**config.mk**
```make
export PLATFORM = ihp-sg13g2
export DESIGN_NAME = oled_frame_arbiter
export DESIGN_NICKNAME = d
export VERILOG_FILES = /design/src/rtl/oled_frame_arbiter.sv
export SDC_FILE = /design/constraint.sdc
export NUM_CORES = 1
export LEC_CHECK = 0
export ABC_AREA = 1
export BUFFER_PORTS_ARGS = -buffer_cell sg13g2_buf_2
export CAP_MARGIN = 20
export CELL_PAD_IN_SITES_DETAIL_PLACEMENT = 1
export CELL_PAD_IN_SITES_GLOBAL_PLACEMENT = 1
export CORE_UTILIZATION = 34
export CTS_CLUSTER_SIZE = 6
export DETAILED_ROUTE_END_ITERATION = 8
export HOLD_SLACK_MARGIN = 0.08
export MAX_ROUTING_LAYER = Metal4
export PLACE_DENSITY = 0.76
export SYNTH_ARGS = -nofsm -noshare
export SYNTH_HDL_FRONTEND = slang
export SYNTH_SLANG_ARGS = --single-unit
export TNS_END_PERCENT = 1
```
**constraint.sdc**
```tcl
create_clock -name clk -period 1.1 [get_ports clk]
set_input_delay 0.11 -clock clk [delete_from_list [all_inputs] [get_ports clk]]
set_output_delay 0.11 -clock clk [all_outputs]
set_load 0.02 [all_outputs]
```
**src/rtl/oled_frame_arbiter.sv**
```systemverilog
// oled_frame_arbiter: shares the 96x64 OLED pixel stream between requesters.
// Tracks pixel coordinates incrementally from the driver's sample strobes,
// cross-checks them against pixel_index, and grants display ownership
// round-robin, switching owners only at frame boundaries.
module oled_frame_arbiter #(
  parameter int unsigned N_REQ       = 4,
  parameter int unsigned WIDTH       = 96,
  parameter int unsigned HEIGHT      = 64,
  parameter int unsigned HOLD_FRAMES = 8
) (
  input  logic                 clk,
  input  logic                 rst_n,
  input  logic                 frame_begin,
  input  logic                 sample_pixel,
  input  logic [12:0]          pixel_index,
  input  logic [N_REQ-1:0]     req,
  input  logic [16*N_REQ-1:0]  color_in,
  output logic [15:0]          pixel_data,
  output logic [7:0]           pos_x,
  output logic [6:0]           pos_y,
  output logic [N_REQ-1:0]     grant,
  output logic                 frame_done,
  output logic                 sync_err
);

  typedef enum logic {
    IDLE  = 1'b0,
    OWNED = 1'b1
  } state_t;

  // Coordinate tracking
  logic [7:0]  x_q, x_d;
  logic [6:0]  y_q, y_d;
  logic [12:0] idx_q, idx_d;
  logic        done_q, done_d;
  logic        err_q, err_d;

  // Arbiter
  state_t      state_q, state_d;
  logic [1:0]  owner_q, owner_d;
  logic [1:0]  last_q, last_d;
  logic [7:0]  hold_q, hold_d;

  logic [1:0]       scan_base;
  logic [1:0]       scan_pick;
  logic             scan_found;
  logic [N_REQ-1:0] owner_vec;
  logic             owner_req;
  logic             other_req;
  logic             rearb;

  // Next-state for the x/y/idx counters, frame_done pulse and sticky sync flag
  always_comb begin
    x_d    = x_q;
    y_d    = y_q;
    idx_d  = idx_q;
    done_d = 1'b0;
    err_d  = err_q;
    if (frame_begin) begin
      // frame_begin overrides a coincident sample: no increment, no check
      x_d   = '0;
      y_d   = '0;
      idx_d = '0;
    end else if (sample_pixel) begin
      if (pixel_index != idx_q) begin
        err_d = 1'b1;
      end
      if (x_q == 8'(WIDTH - 1)) begin
        x_d = '0;
        if (y_q == 7'(HEIGHT - 1)) begin
          y_d    = '0;
          idx_d  = '0;
          done_d = 1'b1;
        end else begin
          y_d   = y_q + 7'd1;
          idx_d = idx_q + 13'd1;
        end
      end else begin
        x_d   = x_q + 8'd1;
        idx_d = idx_q + 13'd1;
      end
    end
  end

  // Counter and flag registers
  always_ff @(posedge clk or negedge rst_n) begin
    if (!rst_n) begin
      x_q    <= '0;
      y_q    <= '0;
      idx_q  <= '0;
      done_q <= 1'b0;
      err_q  <= 1'b0;
    end else begin
      x_q    <= x_d;
      y_q    <= y_d;
      idx_q  <= idx_d;
      done_q <= done_d;
      err_q  <= err_d;
    end
  end

  // One-hot owner vector and owner/other request status
  always_comb begin
    owner_vec = '0;
    owner_req = 1'b0;
    for (int unsigned i = 0; i < N_REQ; i++) begin
      if (owner_q == 2'(i)) begin
        owner_vec[i] = 1'b1;
        owner_req    = req[i];
      end
    end
    other_req = |(req & ~owner_vec);
  end

  // Round-robin scan: first set request strictly after scan_base, wrapping
  // around; two ascending passes avoid a variable modulo index
  always_comb begin
    scan_base  = (state_q == OWNED) ? owner_q : last_q;
    scan_found = 1'b0;
    scan_pick  = '0;
    for (int unsigned i = 0; i < N_REQ; i++) begin
      if (!scan_found && req[i] && (i > 32'(scan_base))) begin
        scan_found = 1'b1;
        scan_pick  = 2'(i);
      end
    end
    for (int unsigned i = 0; i < N_REQ; i++) begin
      if (!scan_found && req[i] && (i <= 32'(scan_base))) begin
        scan_found = 1'b1;
        scan_pick  = 2'(i);
      end
    end
  end

  // Arbiter next-state: decisions are taken only on frame_begin
  always_comb begin
    state_d = state_q;
    owner_d = owner_q;
    last_d  = last_q;
    hold_d  = hold_q;
    rearb   = !owner_req || ((hold_q >= 8'(HOLD_FRAMES)) && other_req);
    if (frame_begin) begin
      case (state_q)
        IDLE: begin
          if (scan_found) begin
            state_d = OWNED;
            owner_d = scan_pick;
            last_d  = scan_pick;
            hold_d  = 8'd1;
          end
        end
        OWNED: begin
          if (rearb) begin
            if (scan_found) begin
              owner_d = scan_pick;
              last_d  = scan_pick;
              hold_d  = 8'd1;
            end else begin
              state_d = IDLE;
            end
          end else if (hold_q != 8'hFF) begin
            hold_d = hold_q + 8'd1;
          end
        end
        default: state_d = IDLE;
      endcase
    end
  end

  // Arbiter state register
  always_ff @(posedge clk or negedge rst_n) begin
    if (!rst_n) begin
      state_q <= IDLE;
      owner_q <= '0;
      last_q  <= 2'(N_REQ - 1);
      hold_q  <= '0;
    end else begin
      state_q <= state_d;
      owner_q <= owner_d;
      last_q  <= last_d;
      hold_q  <= hold_d;
    end
  end

  // Output mux: owner's colour and grant, black and no grant when idle
  always_comb begin
    pixel_data = '0;
    grant      = '0;
    if (state_q == OWNED) begin
      grant = owner_vec;
      for (int unsigned i = 0; i < N_REQ; i++) begin
        if (owner_q == 2'(i)) begin
          pixel_data = color_in[16*i +: 16];
        end
      end
    end
  end

  assign pos_x      = x_q;
  assign pos_y      = y_q;
  assign frame_done = done_q;
  assign sync_err   = err_q;

endmodule

```
### Yosys cells after proc, flatten, opt, wreduce, memory -nomap -nowiden

Index checks and enable logic that the tools add are counted.

* bits in registers: 43
* bits of input ports: 85
* output and inout port bits: 37

* reduce and logical (&&, ||, !) cells: 29
* eq/ne operators: 9
* add/subtract/negate cells: 4
* multiplexer cells: 57
* order comparisons: 7
* bitwise operators: 4

Operators with widths (count)
* 16-bit 2-to-1 mux: 5
* 13-bit 2-to-1 mux: 4
* 8-bit 2-to-1 mux: 6
* 7-bit 2-to-1 mux: 4
* 1-bit 2-to-1 mux: 22
* 2-bit 2-to-1 mux: 11
* 8-bit by 1-bit adder with 8-bit output (second input constant): 2
* 8-bit one-hot mux with 2 select lines: 1
* 13-bit by 1-bit adder with 13-bit output (second input constant): 1
* 1-bit logical AND: 13
* 13-bit != test: 1
* 8-bit by 7-bit equality test with 1-bit output (second input constant): 1
* 8-bit by 4-bit greater-or-equal comparator with 1-bit output (second input constant): 1
* 8-bit != test (second input constant): 1
* 2-bit one-hot mux with 2 select lines: 2
* 7-bit by 1-bit adder with 7-bit output (second input constant): 1
* 7-bit by 6-bit equality test with 1-bit output (second input constant): 1
* 1-bit logical NOT: 7
* 2-bit AND reduction: 3
* 4-bit bitwise AND: 1
* 2-bit equality test (second input constant): 2
* 2-bit > comparator (first input constant): 2
* 2-bit less-or-equal comparator (first input constant): 2
* 4-bit 2-to-1 mux: 1
* 13 further kinds: 15

### Depth between registers and ports, before layout

Gate-level depths: netlist of the first run.

* depth in word-level cells: 30
* gate-level depth with buffers: 12

### Worst setup path after synthesis of the first run

OpenSTA, ideal clock, no wires.

* path type: reg2reg
* from: register x_q[0] (netlist: pos_x[0])
* to: register idx_q[8]
* slack: -0.136 ns
* data arrival time: 1.110 ns
* stages on the path, launching flop included: 13
* cell sequence: dfrbpq_1 > nand2_2 > nor2b_2 > nand2_1 > nor2_1 > inv_1 > nor2b_1 > nand3_1 > nor2_1 > nor2_1 > nor2_2 > buf_4 > nor3_1

* word-level cells in the longest chain between the ends: 4

RTL lines
* from (decl): RTL line 32 `logic [7:0] x_q, x_d;`
* from (signal assigned): RTL line 88 `x_q <= '0;`
* from (signal assigned): RTL line 94 `x_q <= x_d;`
* 8-bit by 7-bit equality test with 1-bit output: RTL line 68 `if (x_q == 8'(WIDTH - 1)) begin`
* 13-bit 2-to-1 mux: RTL line 68
* 13-bit 2-to-1 mux: RTL line 64 `end else if (sample_pixel) begin`
* 13-bit 2-to-1 mux: RTL line 59 `if (frame_begin) begin`
* to (signal assigned): RTL line 96 `idx_q <= idx_d;`
* to (decl): RTL line 34 `logic [12:0] idx_q, idx_d;`

No other way between the ends. The select of a mux whose other input is x is not followed.
A chain may end at the register's enable or synchronous reset.

### Final worst setup path of the first run

* from: register owner_q[0]
* to: register state_q

* word-level cells in the longest chain between the ends: 30
* elaborated cells on any way between the ends: 53
* classes of those cells: order compare (6); eq/ne (3); mux (19); bitwise (2); reduce/logical (23)

RTL lines
* from (decl): RTL line 40 `logic [1:0] owner_q, owner_d;`
* from (signal assigned): RTL line 179 `owner_q <= owner_d;`
* 2-bit 2-to-1 mux: RTL line 118 `scan_base = (state_q == OWNED) ? owner_q : last_q;`
* 1-bit by 2-bit > comparator with 1-bit output: RTL line 122 `if (!scan_found && req[i] && (i > 32'(scan_base))) begin`
* 1-bit logical AND: RTL line 122
* 1-bit 2-to-1 mux: RTL line 122
* 1-bit logical NOT: RTL line 122
* 1-bit logical AND (2 in a row): RTL line 122
* 1-bit 2-to-1 mux: RTL line 122
* 1-bit logical NOT: RTL line 122
* (+11 left out)
* 1-bit logical AND (2 in a row): RTL line 128 `if (!scan_found && req[i] && (i <= 32'(scan_base))) begin`
* 1-bit 2-to-1 mux: RTL line 128
* 1-bit logical NOT: RTL line 128
* 1-bit logical AND (2 in a row): RTL line 128
* 1-bit 2-to-1 mux: RTL line 128
* 1-bit 2-to-1 mux: RTL line 145, 154
* 1-bit 2-to-1 mux: RTL line 153 `if (rearb) begin`
* 1-bit one-hot mux with 2 select lines *: RTL line 143 `case (state_q)`
* to (signal assigned): RTL line 178 `state_q <= state_d;`
* to (decl): RTL line 39 `state_t state_q, state_d;`

Mark *: on every way between the ends. The rest lies on a longest branch, timed or not.

==> summary.txt, run 1 <==
Clock tree
  – # hold bufs at CTS: 0
  – TritonCTS clock tree: built
  – CTS root buffer: buf_4
  – Clock sink count: 43
  – Clock Path Buffers: 2
  – H-tree depth: 3
  – Clk Latency, worst-skew pair: 0.23 ns
  – Clock slew at reported path FFs: 0.05 ns
  – CTS Buf Count: 9

Power and ir drop
  – Sw frac: 0.317
  – Pwr Density: 743 nW/um^2
  – Total internal power: 0.00372 W
  – Maximum VDD drop: 0.0126 V
  – Sequential Power Share: 0.444
  – Logic pwr share: 0.428
  – Pleak: 396 nW
  – Clk network pwr share: 0.128
  – Psw: 0.00173 W

Floorplan
  – Core Region: 14,100 sq um
  – IO Pins: 122
  – Tap Count: 0
  – Die area: 24,200 sq um
  – Initial Utilization: 0.352
  – Die width: 156 um
  – Row cnt: 31
  – Chip height: 156 um

Logic synthesis
  – Synthesized flop and latch total: 43
  – Post-synth top area share: 0.425
  – YS warnings: 1
  – Synth Net Count: 451
  – Dominant cells by area after synthesis: dfrbpq_1, a22oi_1, nand2_1
  – Seq/Total Area, Yosys: 0.425
  – Mapped Cells: 366
  – Synth cell types: 28
  – Post-synth top area cell: dfrbpq_1
  – Most common library cells after synthesis: nand2_1, dfrbpq_1, inv_1
  – Mean Syn Cell Area: 13.5 sq um
  – Count leader, synth: nand2_1
  – Top_reg_cell synth: dfrbpq_1
  – Synthesized cell area: 4960 sq um

Finish
  – Design Area, Final: 7350 sq um
  – Final Net Count: 685
  – Share of cells above drive strength 1: 0.353
  – Fillcell total: 1,053
  – Area Growth Syn to Fin: 48.3%
  – Layout Cells excl Fill: 604
  – Multi-input gate area: 2670 sq um
  – Register area: 2120 sq um
  – # diodes: 0

Timing
  – Max-fanout violation count: 0
  – Final setup TNS: -3.79 ns
  – Fin. Hold Viols: 0
  – Worst setup margin: -0.133 ns
  – Slew Limit Fails: 0
  – Minimum clock period: 1.23 ns
  – Worst Skew: 0.0109 ns
  – Max-slew headroom: 0.909
  – Crit share post-route: 1.12
  – RSZ-0062 raised after global routing: true
  – Peak Freq: 811 MHz
  – Final Hold Slack: 0.137 ns
  – Endpoints failing setup: 43
  – Worst slew pin tran: 0.229 ns

Detailed routing
  – DR vias: 3,298
  – Antenna-violating nets left: 0
  – WL Metal2: 8020 um
  – Post-Route WL: 15,400 um
  – DR WL/cell: 25.5 um
  – Iter 0 DRT Violations: 169
  – Vias per cell: 5.46
  – First-pass detailed-route iteration total: 4
  – DR DRC count: 0
  – WL Metal4: 171 um
  – WL Metal3: 7220 um

Placement
  – Final GP Congestion: 0.613
  – DP HPWL: 12,500 um
  – Port bufs: 121
  – Placed cell area: 6750 sq um
  – Worst slack, placed: -0.166 ns
  – DP Cell Count: 582

Critical path
  – Crit-path leading delay family: simple AND/OR/NAND/NOR gates
  – CP bufs+invs: 3
  – Startpoint types: register
  – Data arrival, critical path: 1.34 ns
  – Slowest CP cell: dfrbpq_2
  – Critical Path Sink Type: register
  – Crit Path Class: register to register
  – Crit path max fanout: 7
  – Worst path cell trace: nand2_1, nand3_1, nand2_1, nand2_1, nand4_1, nor2_2, buf_1, buf_1, buf_1, o21ai_1
  – Worst endpoint required time: 1.20 ns
  – Max stage delay on crit path: 0.24 ns

Global route
  – First-pass GRT wire length: 23,500 um
  – GR Util Metal3: 0.135
  – Vias in the first global route: 3,531
  – Grt Metal2 use: 0.206
  – Gr busiest metal: Metal2
  – Antenna violations before repair: 0
  – Grt total ovfl: 0
  – All-Layer GR Usage: 0.116
  – Largest net degree at the start of global routing: 9
  – Metal4 Use GR: 0

Job
  – Number of max-cap violations: 0

Run status
  – Status: finished, violations left
  – Failing checks: negative setup slack

Hold path
  – HP Class: primary input to asynchronous set/reset pin
cell type report:
cell class / count / area share
clock inverter: 5 / 0.00370
sequential: 43 / 0.288
timing repair buffer: 233 / 0.292
inverter: 44 / 0.0341
clock buffer: 10 / 0.0188
multi-input combinational: 269 / 0.363
per-stage QoR:
| step | util | power, W |
|---|---|---|
| floorplan | - | 0.00344 |
| global placement | 0.480 | 0.00426 |
| detailed placement | 0.480 | 0.00434 |
| CTS | 0.505 | 0.00525 |
| global route | 0.522 | 0.00576 |
| finish | 0.522 | 0.00546 |
final timing paths:
check                                       startpoint                     to  slack (ns)  cells past startpoint
worst min register to register   last_q[1]$_DFFE_PN1P_  last_q[1]$_DFFE_PN1P_        0.30                      2
worst min-delay path                             rst_n   idx_q[1]$_DFFE_PN0P_        0.14                      1
worst max-delay path            owner_q[0]$_DFFE_PN0P_    state_q$_DFFE_PN0P_       -0.13                     10
worst max register to register  owner_q[0]$_DFFE_PN0P_    state_q$_DFFE_PN0P_       -0.13                     10
min in group clk                       pixel_index[11]   sync_err$_DFFE_PN0P_        0.23                      5
max in group asynchronous                        rst_n   pos_x[0]$_DFFE_PN0P_        0.67                      2
metal layers:
metal / share of wire / vias to the layer above
Metal5: 0 / -
Metal4: 0.011 / 0
Metal3: 0.47 / 37
Metal2: 0.52 / 1503
Metal1: - / 1758
state kept, by name, indices dropped and copies added, names as in the netlist:
signal	cells
frame_done	1
hold_q	8
idx_q	13
last_q	2
owner_q	2
pos_x	8
pos_y	7
state_q	1
sync_err	1
power by group through the flow:
stage	clock network [W]	registers, W	logic, W
2_1_floorplan	0	0.00246	0.000986
3_3_place_gp	0	0.00242	0.00183
3_5_place_dp	0	0.00243	0.00190
4_1_cts	0.000720	0.00242	0.00211
5_1_grt	0.000800	0.00243	0.00252
6_report	0.000696	0.00242	0.00234
worst reg2reg max path, delay by kind of cell, from the launching register on:
kind / cells / stage delay (ns)
compound gates: 1 / 0.04
flops: 1 / 0.24
buf+inv: 3 / 0.24
simple gates: 6 / 0.58
cells in the final DEF (no fill, tap or decap):
| master | count |
|---|---|
| dfrbpq_1 | 36 |
| inv_2 | 6 |
| inv_1 | 43 |
| nor2_2 | 14 |
| nor2b_1 | 4 |
| nand4_1 | 6 |
| nor2b_2 | 5 |
| a221oi_1 | 2 |
| nor4_2 | 2 |
| a21oi_2 | 5 |
| nor3_2 | 9 |
| buf_4 | 13 |
| or2_1 | 1 |
| and2_1 | 3 |
| a21oi_1 | 29 |
| nor3_1 | 20 |
| nand2b_2 | 1 |
| xor2_1 | 5 |
| nor4_1 | 1 |
| dfrbpq_2 | 7 |
| nand2_2 | 12 |
| buf_8 | 12 |
| nand2b_1 | 5 |
| xnor2_1 | 7 |
| nand2_1 | 44 |
| a22oi_1 | 37 |
| nand3_1 | 14 |
| o21ai_1 | 9 |
| buf_1 | 91 |
| buf_2 | 127 |
| a21o_1 | 1 |
| nor2_1 | 30 |
| nand3b_1 | 3 |
repair_timing:
action / 4_1_cts / 5_1_grt
pin swaps: 8 / 12
gates resized for setup: 39 / 34
endpoints found under the setup margin: 47 / 54
setup buffers: 2 / 5
kinds of logic (layout without fill, tap and decap cells):
kind of cell / Yosys count / after routing / share of synthesized area
and+or+nand+nor: 174 / 174 / 0.300
buffers and inverters: 54 / 292 / 0.0714
AOI/OAI and AO/OA: 83 / 83 / 0.168
xor gates and xnor gates: 12 / 12 / 0.0352
DFF: 43 / 43 / 0.425
Note: power is estimated with default switching activity, not from simulation.
==> run 2, diff against run 1 <==
--- a/config.mk
+++ b/config.mk
@@ -6,16 +6,17 @@
 export NUM_CORES = 1
 export LEC_CHECK = 0
 export ABC_AREA = 1
+export ABC_CLOCK_PERIOD_IN_PS = 1100
 export BUFFER_PORTS_ARGS = -buffer_cell sg13g2_buf_2
 export CAP_MARGIN = 20
 export CELL_PAD_IN_SITES_DETAIL_PLACEMENT = 1
 export CELL_PAD_IN_SITES_GLOBAL_PLACEMENT = 1
 export CORE_UTILIZATION = 34
-export CTS_CLUSTER_SIZE = 6
 export DETAILED_ROUTE_END_ITERATION = 8
 export HOLD_SLACK_MARGIN = 0.08
 export MAX_ROUTING_LAYER = Metal4
 export PLACE_DENSITY = 0.76
+export RECOVER_POWER = 50
 export SYNTH_ARGS = -nofsm -noshare
 export SYNTH_HDL_FRONTEND = slang
 export SYNTH_SLANG_ARGS = --single-unit
==> run 2 against run 1 <==
- sequential cell count unchanged
- critical path type unchanged
- fmax is essentially flat
- the run still ends with negative setup slack unresolved
- global-route usage is the same
- clock skew about the same
- total power barely moved
- utilization down 0.17 points
- clock power barely moved
==> summary.txt, run 2 (synthesized netlist as in run 1, its figures left out) <==
Run status
  – Status: finished, violations left
  – Failing checks: negative setup slack

Timing
  – Final Hold Slack: 0.201 ns
  – Peak Freq: 810 MHz
  – Max-fanout violation count: 0
  – Max-slew headroom: 0.903
  – Final setup TNS: -3.80 ns
  – Crit share post-route: 1.12
  – Worst slew pin tran: 0.244 ns
  – Worst setup margin: -0.134 ns
  – RSZ-0062 raised after global routing: true
  – Worst Skew: 0.0109 ns
  – Endpoints failing setup: 43
  – Fin. Hold Viols: 0
  – Minimum clock period: 1.23 ns
  – Slew Limit Fails: 0

Floorplan
  – Core Region: 14,100 sq um
  – Die width: 156 um
  – Initial Utilization: 0.352
  – Row cnt: 31
  – IO Pins: 122
  – Tap Count: 0
  – Die area: 24,200 sq um
  – Chip height: 156 um

Critical path
  – Slowest CP cell: dfrbpq_2
  – Crit Path Class: register to register
  – Worst Setup EP: state_q$_DFFE_PN0P_
  – Max stage delay on crit path: 0.24 ns
  – Reg-to-reg startpoint: owner_q[0]$_DFFE_PN0P_
  – Worst path cell trace: nand2_1, nand3_1, nand2_1, nand2_1, nand4_1, nor2_2, buf_1, buf_1, buf_1, o21ai_1
  – Worst endpoint required time: 1.20 ns
  – Crit path launch: owner_q[0]$_DFFE_PN0P_
  – Reg2reg setup slack: -0.13 ns
  – Crit path max fanout: 7
  – Reg2Reg Capture Point: state_q$_DFFE_PN0P_
  – Cells on worst reg2reg path: 10
  – Critical Path Sink Type: register
  – Startpoint types: register
  – Data arrival, critical path: 1.34 ns

Power and ir drop
  – Pwr Density: 745 nW/um^2
  – Maximum VDD drop: 0.0126 V
  – Pleak: 396 nW

Finish
  – Share of cells above drive strength 1: 0.344
  – Biggest register: idx_q
  – Fillcell total: 1,057
  – Design Area, Final: 7320 sq um
  – Final Net Count: 685
  – Commonest cells after routing, fill and taps aside: buf_2, buf_1, nand2_1
  – Layout Cells excl Fill: 604
  – Max FFs per register: 13
  – # diodes: 0
  – Multi-input gate area: 2670 sq um
  – Area Growth Syn to Fin: 47.8%
  – Register area: 2120 sq um
  – Commonest non-fill, non-tap cell in the layout: buf_2

Placement
  – Port bufs: 121
  – DP HPWL: 12,500 um
  – Worst slack, placed: -0.166 ns
  – Placed cell area: 6750 sq um
  – DP Cell Count: 582
  – Final GP Congestion: 0.613

Global route
  – Largest net degree at the start of global routing: 9
  – Antenna violations before repair: 0
  – First-pass GRT wire length: 23,500 um
  – Vias in the first global route: 3,531
  – Grt total ovfl: 0
  – All-Layer GR Usage: 0.116

Clock tree
  – Clk Latency, worst-skew pair: 0.23 ns
  – CTS root buffer: buf_4
  – Clock Path Buffers: 2
  – TritonCTS clock tree: built
  – Clock slew at reported path FFs: 0.05 ns
  – Clock sink count: 43
  – CTS Buf Count: 9
  – # hold bufs at CTS: 0
  – H-tree depth: 3

Hold path
  – HP Class: primary input to asynchronous set/reset pin

Detailed routing
  – Antenna-violating nets left: 0
  – Iter 0 DRT Violations: 168
  – Vias per cell: 5.46
  – DR vias: 3,298
  – DR WL/cell: 25.5 um
  – Post-Route WL: 15,400 um
  – DR DRC count: 0
  – First-pass detailed-route iteration total: 4

Job
  – Number of max-cap violations: 0
run 2: cell count changes in the layout (fill, tap and decap cells not counted):
cell	before	now
buf_8	12	11
buf_2	127	123
buf_1	91	96
run 2: what timing repair did:
item	CTS	global route
resized for setup	39	34
endpoints found under the setup margin	47	54
setup buffers	2	5
pin swaps	8	12
gates cloned	0	0
run 2: power breakdown:
group / total (W) / internal, W / switching, W
clock: 0.000697 / 0.000325 / 0.000371
sequential: 0.00242 / 0.00233 / 0.0000887
combinational: 0.00233 / 0.00106 / 0.00127
total: 0.00545 / 0.00372 / 0.00173
run 2: worst max-delay path, delay by kind of cell (launching register included):
family                 cells  cell delay [ns]
AND/OR/NAND/NOR            6             0.58
AO/OA/AOI/OAI              1             0.04
flip-flops                 1             0.24
buffers and inverters      3             0.24
run 2: layout make-up:
class | count | share of cell area
Clock buffer | 10 | 0.0188
Sequential cell | 43 | 0.289
Clock inverter | 5 | 0.00372
Timing Repair Buffer | 233 | 0.290
Inverter | 44 | 0.0342
Multi-Input combinational cell | 269 | 0.364
run 2: stage by stage:
step           utilization  total power, W
5_1_grt              0.521         0.00575
3_5_place_dp         0.480         0.00434
6_report             0.521         0.00545
3_3_place_gp         0.480         0.00426
2_1_floorplan            -         0.00344
4_1_cts              0.505         0.00525
run 2: per-layer routing:
layer	routed length [um]	vias up	GRT usage
Metal5	0	-	-
Metal4	169	0	0
Metal3	7220	38	0.135
Metal2	8020	1502	0.206
Metal1	-	1758	-
run 2: how the worst min path moves through the flow:
stage	startpoint	to	slack (ns)	depth (start not counted)
2_1_floorplan	rst_n	frame_done$_DFF_PN0_	0.21	0
3_3_place_gp	last_q[1]$_DFFE_PN1P_	last_q[1]$_DFFE_PN1P_	0.29	2
3_5_place_dp	last_q[1]$_DFFE_PN1P_	last_q[1]$_DFFE_PN1P_	0.29	2
4_1_cts	rst_n	idx_q[4]$_DFFE_PN0P_	0.13	1
5_1_grt	rst_n	idx_q[4]$_DFFE_PN0P_	0.20	1
6_report	rst_n	idx_q[1]$_DFFE_PN0P_	0.20	1
